### config.mk
export PLATFORM = asap7
export DESIGN_NAME = seq_ring_fsm_flat
export DESIGN_NICKNAME = d
export VERILOG_FILES = /design/src/rtl/seq_ring_fsm_if.sv /design/src/rtl/seq_ring_fsm.sv /design/src/flat_wrapper.sv
export SDC_FILE = /design/constraint.sdc
export NUM_CORES = 1
export LEC_CHECK = 0
export ABC_CLOCK_PERIOD_IN_PS = 200
export BUFFER_PORTS_ARGS = -buffer_cell BUFx4_ASAP7_75t_R
export CELL_PAD_IN_SITES_DETAIL_PLACEMENT = 1
export CELL_PAD_IN_SITES_GLOBAL_PLACEMENT = 1
export CORE_AREA = 1 1 5.1 5.3
export CORNER = BC
export DETAILED_ROUTE_END_ITERATION = 7
export DIE_AREA = 0 0 6.1 6.3
export GPL_TIMING_DRIVEN = 0
export MAX_ROUTING_LAYER = M5
export PLACE_DENSITY_LB_ADDON = 0.2
export SLEW_MARGIN = 10
export SYNTH_ARGS = -nofsm -noshare
export SYNTH_HDL_FRONTEND = slang
export SYNTH_SLANG_ARGS = --single-unit
### constraint.sdc
# times in ps, capacitances in fF
create_clock -name clock -period 200 [get_ports clock]
set_input_delay 30 -clock clock [delete_from_list [all_inputs] [get_ports clock]]
set_output_delay 30 -clock clock [all_outputs]
set_load 0.5 [all_outputs]
### src/rtl/seq_ring_fsm_if.sv
// Control/status bundle between a sequencer client and seq_ring_fsm.
// No storage: pure wiring, zero latency.
// No backpressure: enable acts as the only advance qualifier.
interface seq_ring_fsm_if #(
    parameter int ST_W = 2,
    parameter int Y_W  = 3
);
    logic            enable;
    logic            sync_clr;
    logic            control;
    logic [Y_W-1:0]  y;
    logic [ST_W-1:0] state;
    logic            wrap;

    // Client side: drives the qualifiers, observes the sequencer outputs.
    modport master (
        output enable, sync_clr, control,
        input  y, state, wrap
    );

    // Sequencer side.
    modport slave (
        input  enable, sync_clr, control,
        output y, state, wrap
    );
endinterface

### src/rtl/seq_ring_fsm.sv
// Ring sequencer stepping through NUM_ST states with one programmable branch
// state (skip on control=0); optional per-state dwell via SEQ_RING_DWELL_EN.
// Latency: one cycle, all outputs registered; enable=0 holds all state.
module seq_ring_fsm #(
    parameter int NUM_ST    = 4,
    parameter int ST_W      = 2,
    parameter int Y_W       = 3,
    parameter int BRANCH_ST = 1,
    parameter int DWELL     = 1
) (
    input logic           clock,
    input logic           reset,
    seq_ring_fsm_if.slave bus
);

    if (NUM_ST < 2 || NUM_ST > 16 || NUM_ST > (2 ** ST_W) ||
        BRANCH_ST < 0 || BRANCH_ST >= NUM_ST || DWELL < 1 || DWELL > 255) begin : g_bad_param
        $error("seq_ring_fsm: parameter out of range");
    end

    localparam logic [ST_W-1:0] ST_IDLE = '0;
    localparam logic [Y_W-1:0]  Y_IDLE  = Y_W'(1);

    logic [ST_W-1:0] st_q;
    logic [ST_W-1:0] st_d;
    logic [Y_W-1:0]  y_q;
    logic [Y_W-1:0]  y_d;
    logic            wrap_q;
    logic            wrap_d;
    logic            illegal;
    logic            adv;
    int              cand;
    int              nxt;

    // Next-state candidate: +1 normally, +2 from the branch state when control is low.
    always_comb begin
        illegal = (int'(st_q) >= NUM_ST);
        cand    = int'(st_q) + (((int'(st_q) == BRANCH_ST) && !bus.control) ? 2 : 1);
        wrap_d  = (cand >= NUM_ST);
        nxt     = wrap_d ? (cand - NUM_ST) : cand;
        st_d    = ST_W'(nxt);
        y_d     = Y_W'(nxt + 1);
    end

`ifdef SEQ_RING_DWELL_EN
    localparam int CNT_W = $clog2(DWELL + 1);

    logic [CNT_W-1:0] cnt_q;

    // Advance only on the last enabled cycle of the dwell window.
    always_comb begin
        adv = bus.enable && (int'(cnt_q) == DWELL - 1);
    end

    // Dwell counter: counts enabled cycles in the current state, clears on advance.
    always_ff @(posedge clock or negedge reset) begin
        if (!reset) begin
            cnt_q <= '0;
        end else if (bus.sync_clr || illegal) begin
            cnt_q <= '0;
        end else if (bus.enable) begin
            cnt_q <= adv ? '0 : cnt_q + CNT_W'(1);
        end
    end
`else
    // Without dwell every enabled cycle is an advance step.
    always_comb begin
        adv = bus.enable;
    end
`endif

    // State/output registers: reset > sync_clr > illegal recovery > advance.
    always_ff @(posedge clock or negedge reset) begin
        if (!reset) begin
            st_q   <= ST_IDLE;
            y_q    <= Y_IDLE;
            wrap_q <= 1'b0;
        end else if (bus.sync_clr || illegal) begin
            st_q   <= ST_IDLE;
            y_q    <= Y_IDLE;
            wrap_q <= 1'b0;
        end else if (adv) begin
            st_q   <= st_d;
            y_q    <= y_d;
            wrap_q <= wrap_d;
        end else begin
            wrap_q <= 1'b0;
        end
    end

    assign bus.state = st_q;
    assign bus.y     = y_q;
    assign bus.wrap  = wrap_q;

endmodule

### src/flat_wrapper.sv
// flat-port wrapper written by rule: the top's interface ports become plain ports
module seq_ring_fsm_flat 
#(
    parameter int NUM_ST    = 4,
    parameter int ST_W      = 2,
    parameter int Y_W       = 3,
    parameter int BRANCH_ST = 1,
    parameter int DWELL     = 1
)
  (clock, reset, bus_enable, bus_sync_clr, bus_control, bus_y, bus_state, bus_wrap);
  seq_ring_fsm_if #(.ST_W(ST_W), .Y_W(Y_W)) bus_i ();
  input logic clock;
  input logic reset;
  input wire logic [$bits(bus_i.enable)-1:0] bus_enable;
  input wire logic [$bits(bus_i.sync_clr)-1:0] bus_sync_clr;
  input wire logic [$bits(bus_i.control)-1:0] bus_control;
  output wire logic [$bits(bus_i.y)-1:0] bus_y;
  output wire logic [$bits(bus_i.state)-1:0] bus_state;
  output wire logic [$bits(bus_i.wrap)-1:0] bus_wrap;
  assign bus_i.enable = bus_enable;
  assign bus_i.sync_clr = bus_sync_clr;
  assign bus_i.control = bus_control;
  assign bus_y = bus_i.y;
  assign bus_state = bus_i.state;
  assign bus_wrap = bus_i.wrap;
  seq_ring_fsm #(.NUM_ST(NUM_ST), .ST_W(ST_W), .Y_W(Y_W), .BRANCH_ST(BRANCH_ST), .DWELL(DWELL)) u_core (.clock(clock), .reset(reset), .bus(bus_i));
endmodule
==> flow_summary.toml, run 1 <==
[outcome]
outcome = "complete, no violations"

[global_route]
grt_pass1_wl_um = 153
grt_usage_pct = 4.54
grt_start_max_net_pins = 8
overflow = 0
first_global_vias = 355

[clock_network]
worstSkewPairLatency_ps = 26
cts-root-buf = "BUFx2"
numClockSinks = 6
cts_setup_buffers = 0
tritoncts = "built"
cts_made_buffers = 3
clk_pin_slew_ps = 9
holdBufCountCts = 0
clockBufferDepth = 2
ctsHtreeMaxLevel = 1
cts-resized-gates = 0

[die]
dieArea_um2 = 38.4
die_w_um = 6.10
ios = 11
dieHeight_um = 6.30
start_util_pct = 26.4
core_um2 = 16.4
rows = 15

[detailed_routing]
firstDrtPassIters = 3
antenna_left = 0
m2_length_um = 33
vias = 325
vias_per_cell = 4.11
wl_per_cell_um = 1.10
dr_wl_m4_um = 7
drc = 0
finalWirelength_um = 87
route.m3.wl_um = 40
dr.first_iter.drc_count = 4

[sta]
fin_crit_ps = 147
fin_tns_setup_ps = 0
setup_slack_ps = 52.8
setup_viol = 0
skew_ps = 1.07
timing.fmax_ghz = 6.79
drv_slew = 0
whs_ps = 12.8
relSlewSlack_pct = 83.4
finalHoldViolations = 0
worst_slew_pin_slew_ps = 53.2
fin_crit_sh_pct = 73.6
rsz0062_at_grt = "no"

[placement]
place_congestion = 0.509
pre_cts_slack_ps = 73.5
place_hpwl_um = 72.9
post-place-cells = 75
io_buffers = 10

[synthesis]
synthCells = 30
syn_area_um2 = 4.33
ys_types = 15
seq_area_frac_synth_pct = 52.5
avgSynthCellArea_um2 = 0.144
synth-seq-cells = 6
synth_warnings = 1

[worst_setup_path]
worst-path-buf-inv = 2
crit_path_max_fanout = 6
critical_path.startpoint_type = "flip-flop"
r2r-start = "u_core.bus.state[0]"
critPathLaunch = "u_core.bus.state[0]"
required_ps = 170
cp.arrival_ps = 117
max_stage_delay_ps = 61
crit_type = "reg2out"
path_delay_family = "flip-flops"
crit_path_top_delay_cell = "DFFASRHQNx1"
end_kind = "primary output"
cp_cell_sequence = "INVx5 -> BUFx4"

[job]
max-cap-violations = 0

[cells_and_area]
final_common_cell = "BUFx4"
fin_nets = 56
diodes = 0
finalNonFillerCells = 79
area_delta_synth_final_pct = 55.6
drive_gt1_share_pct = 42.9
final_cell_mix = "10 x BUFx4, 7 x INVx1, 6 x DFFASRHQNx1, 6 x TIEHIx1, 4 x BUFx2"
nFillCells = 123

[power]
cellPowerDensity_nw_per_um2 = 14300
p_leak_nw = 2.78
vdd.ir_drop.worst_mv = 2.97

[min_path]
hold_path_class = "in2async"
## report_power, final
| part | switching (W) | internal (W) |
|---|---|---|
| logic | 0.00000910 | 0.0000128 |
| clock network | 0.0000160 | 0.0000199 |
| registers | 0.00000373 | 0.0000350 |
| total | 0.0000288 | 0.0000676 |
## per-stage QoR
stage,area [um^2],util [%],total power [W]
floorplan,4.55,-,0.0000494
global placement,6.44,39.3,0.0000607
detailed placement,6.44,39.3,0.0000609
CTS,6.66,40.6,0.0000973
global route,6.74,41.1,0.000101
finish,6.74,41.1,0.0000965
## cell families after synthesis
group | share of synthesized area, %
AO/OA/AOI/OAI | 20.9
buffers and inverters | 10.8
flip-flops | 52.5
other | 1.01
AND/OR/NAND/NOR | 14.8
## routing by layer
layer / part of all wire (%) / vias up / global-route usage, %
M7: 0 / - / -
M6: 0 / 0 / -
M5: 6.9 / 0 / 3.16
M4: 8.0 / 8 / 1.72
M3: 46 / 18 / 6.02
M2: 38 / 169 / 6.51
M1: - / 130 / -
## cells in the mapped netlist (all sizes together)
| master | instances | area, um^2 |
|---|---|---|
| AOI211 | 1 | 0.175 |
| INV | 9 | 0.467 |
| AO21 | 1 | 0.0875 |
| OA211 | 2 | 0.233 |
| OR4 | 1 | 0.102 |
| OA21 | 2 | 0.204 |
| TIEHI | 1 | 0.0437 |
| OR3 | 3 | 0.277 |
| AOI221 | 1 | 0.204 |
| NOR2 | 2 | 0.175 |
| AND3 | 1 | 0.0875 |
| DFFASRHQN | 6 | 2.27 |
## worst register-to-register path: stages (launching register included)
cell and delay [ps]:
DFFASRHQNx1 61, INVx5 9, OA211x2 30, OR3x2 24
## state kept, by name, indices dropped and copies added, names as in the netlist
name / cells
u_core.bus.y: 3
u_core.bus.state: 2
u_core.bus.wrap: 1
## final cells by class
cell class / count / area, um^2 / area share (%)
Tie cell: 6 / 0.262 / 3.90
Tap cell: 30 / 0.875 / 13.0
Sequential cell: 6 / 2.27 / 33.8
Clock buffer: 3 / 0.219 / 3.25
Inverter: 9 / 0.467 / 6.93
Multi-Input combinational cell: 14 / 1.55 / 22.9
Timing Repair Buffer: 11 / 1.09 / 16.2
## worst paths after layout
| kind | end | cells past startpoint | slack (ps) |
|---|---|---|---|
| max reg2reg | u_core.bus.y[0] | 3 | 72 |
| min in group clock | u_core.bus.state[0] | 2 | 16 |
| max in group asynchronous | u_core.bus.y[0] | 2 | 169 |
| min | u_core.bus.y[2] | 2 | 13 |
| max | bus_state[0] | 2 | 53 |
| min reg2reg | u_core.bus.y[2] | 1 | 46 |
Note: power is estimated with default switching activity, not from simulation.
==> run 2, diff against run 1 <==
- ABC_CLOCK_PERIOD_IN_PS: 200 -> 135
- clock period: 200 -> 135 ps (I/O delays scaled with it)
==> run 2 against run 1 <==
Non-clock buffer count grew 2. Combinational power grew 67%. Sequential power grew 44%. Clock skew is essentially flat. Cell area grew 2.6%. First-iteration DRC count shrank 100%. Hold slack lost 9.7 ps. Via count grew 7.4%. Critical path depth is the same. Largest cell class unchanged. Largest power group unchanged.
==> flow_summary.toml, run 2 (synthesis results as in run 1) <==
[placement]
place_congestion = 0.509
post-place-cells = 75
io_buffers = 10
pre_cts_slack_ps = 8.54
place_hpwl_um = 72.9

[clock_network]
cts-resized-gates = 0
ctsHtreeMaxLevel = 1
cts-root-buf = "BUFx2"
clockBufferDepth = 2
tritoncts = "built"
cts_made_buffers = 3
worstSkewPairLatency_ps = 26
clk_pin_slew_ps = 9
numClockSinks = 6

[cells_and_area]
fin_nets = 58
drive_gt1_share_pct = 45.1
fin_util_pct = 42.1
area_delta_synth_final_pct = 59.6
final_cell_mix = "10 x BUFx4, 7 x INVx1, 6 x DFFASRHQNx1, 6 x TIEHIx1, 4 x BUFx2"
diodes = 0
final_common_cell = "BUFx4"
finalNonFillerCells = 81
largest_register_ffs = 3

[power]
p_leak_nw = 2.99
vdd.ir_drop.worst_mv = 4.39
cellPowerDensity_nw_per_um2 = 21100

[sta]
whs_ps = 3.16
rsz0062_at_grt = "no"
worst_slew_pin_slew_ps = 36.1
setup_slack_ps = 8.86
timing.fmax_ghz = 7.93
skew_ps = 1.09
setup_viol = 0
drv_slew = 0
fin_tns_setup_ps = 0
fin_crit_sh_pct = 93.4
finalHoldViolations = 0
fin_crit_ps = 126
relSlewSlack_pct = 88.7

[global_route]
first_global_vias = 369
overflow = 0
grt_start_max_net_pins = 8
grt_pass1_wl_um = 159
grt_usage_pct = 4.69

[detailed_routing]
vias_per_cell = 4.31
dr_wl_m4_um = 7
vias = 349
wl_per_cell_um = 1.15
route.m3.wl_um = 41
drc = 0
dr.first_iter.drc_count = 0
antenna_left = 0
finalWirelength_um = 93
top_layer_used = "M5"
m2_length_um = 37
firstDrtPassIters = 1

[outcome]
outcome = "complete, no violations"

[worst_setup_path]
critical_path.startpoint_type = "flip-flop"
crit_path_max_fanout = 4
rr_worst_depth = 3
required_ps = 115
end_kind = "primary output"
cp.arrival_ps = 106
crit_type = "reg2out"

[die]
rows = 15
dieHeight_um = 6.30
start_util_pct = 26.4
dieArea_um2 = 38.4
core_um2 = 16.4
ios = 11
die_w_um = 6.10

[job]
max-cap-violations = 0

[min_path]
hold_path_class = "in2async"
[run 2: critical path, cell delays in order, from the launching register on]
cell and delay (ps):
DFFASRHQNx1 52, INVx5 9, BUFx4 18
[run 2: cell type report]
class                           instances  area [um^2]
Fill cell                             121         9.49
Timing Repair Buffer                   13         1.27
Inverter                                9        0.467
Multi-Input combinational cell         14         1.55
Clock buffer                            3        0.219
Tie cell                                6        0.262
Tap cell                               30        0.875
Sequential cell                         6         2.27
[run 2: report_power, final]
group / total, W / leakage (nW) / switching, W / internal (W)
clock: 0.0000532 / 0.130 / 0.0000237 / 0.0000295
sequential: 0.0000558 / 0.658 / 0.00000404 / 0.0000518
combinational: 0.0000365 / 2.20 / 0.0000157 / 0.0000208
total: 0.000146 / 2.99 / 0.0000435 / 0.000102
[run 2: stage by stage]
step | power (W) | cell area, um^2
finish | 0.000146 | 6.91
global route | 0.000152 | 6.91
CTS | 0.000147 | 6.91
detailed placement | 0.0000902 | 6.44
global placement | 0.0000900 | 6.44
floorplan | 0.0000732 | 4.55
[run 2: worst paths after layout]
kind                                startpoint                   to  slack (ps)
min in group clock                bus_sync_clr  u_core.bus.state[0]           7
min                                      reset      u_core.bus.y[2]           3
min reg2reg                    u_core.bus.y[2]      u_core.bus.y[2]          46
max                        u_core.bus.state[0]         bus_state[0]           9
max in group asynchronous                reset      u_core.bus.y[0]         114
max reg2reg                u_core.bus.state[0]      u_core.bus.y[1]          13
[run 2: metal layers]
layer	GRT usage [%]	up-vias
M1	-	134
M3	6.27	22
M5	3.16	0
M4	1.72	8
M6	-	0
M2	6.82	185
M7	-	-
[run 2: what timing repair did]
action / in CTS / in global routing
endpoints found under the setup margin: 2 / 0
hold buffers: 1 / 0
setup buffers: 2 / 0
endpoints found under the hold margin: 6 / 0
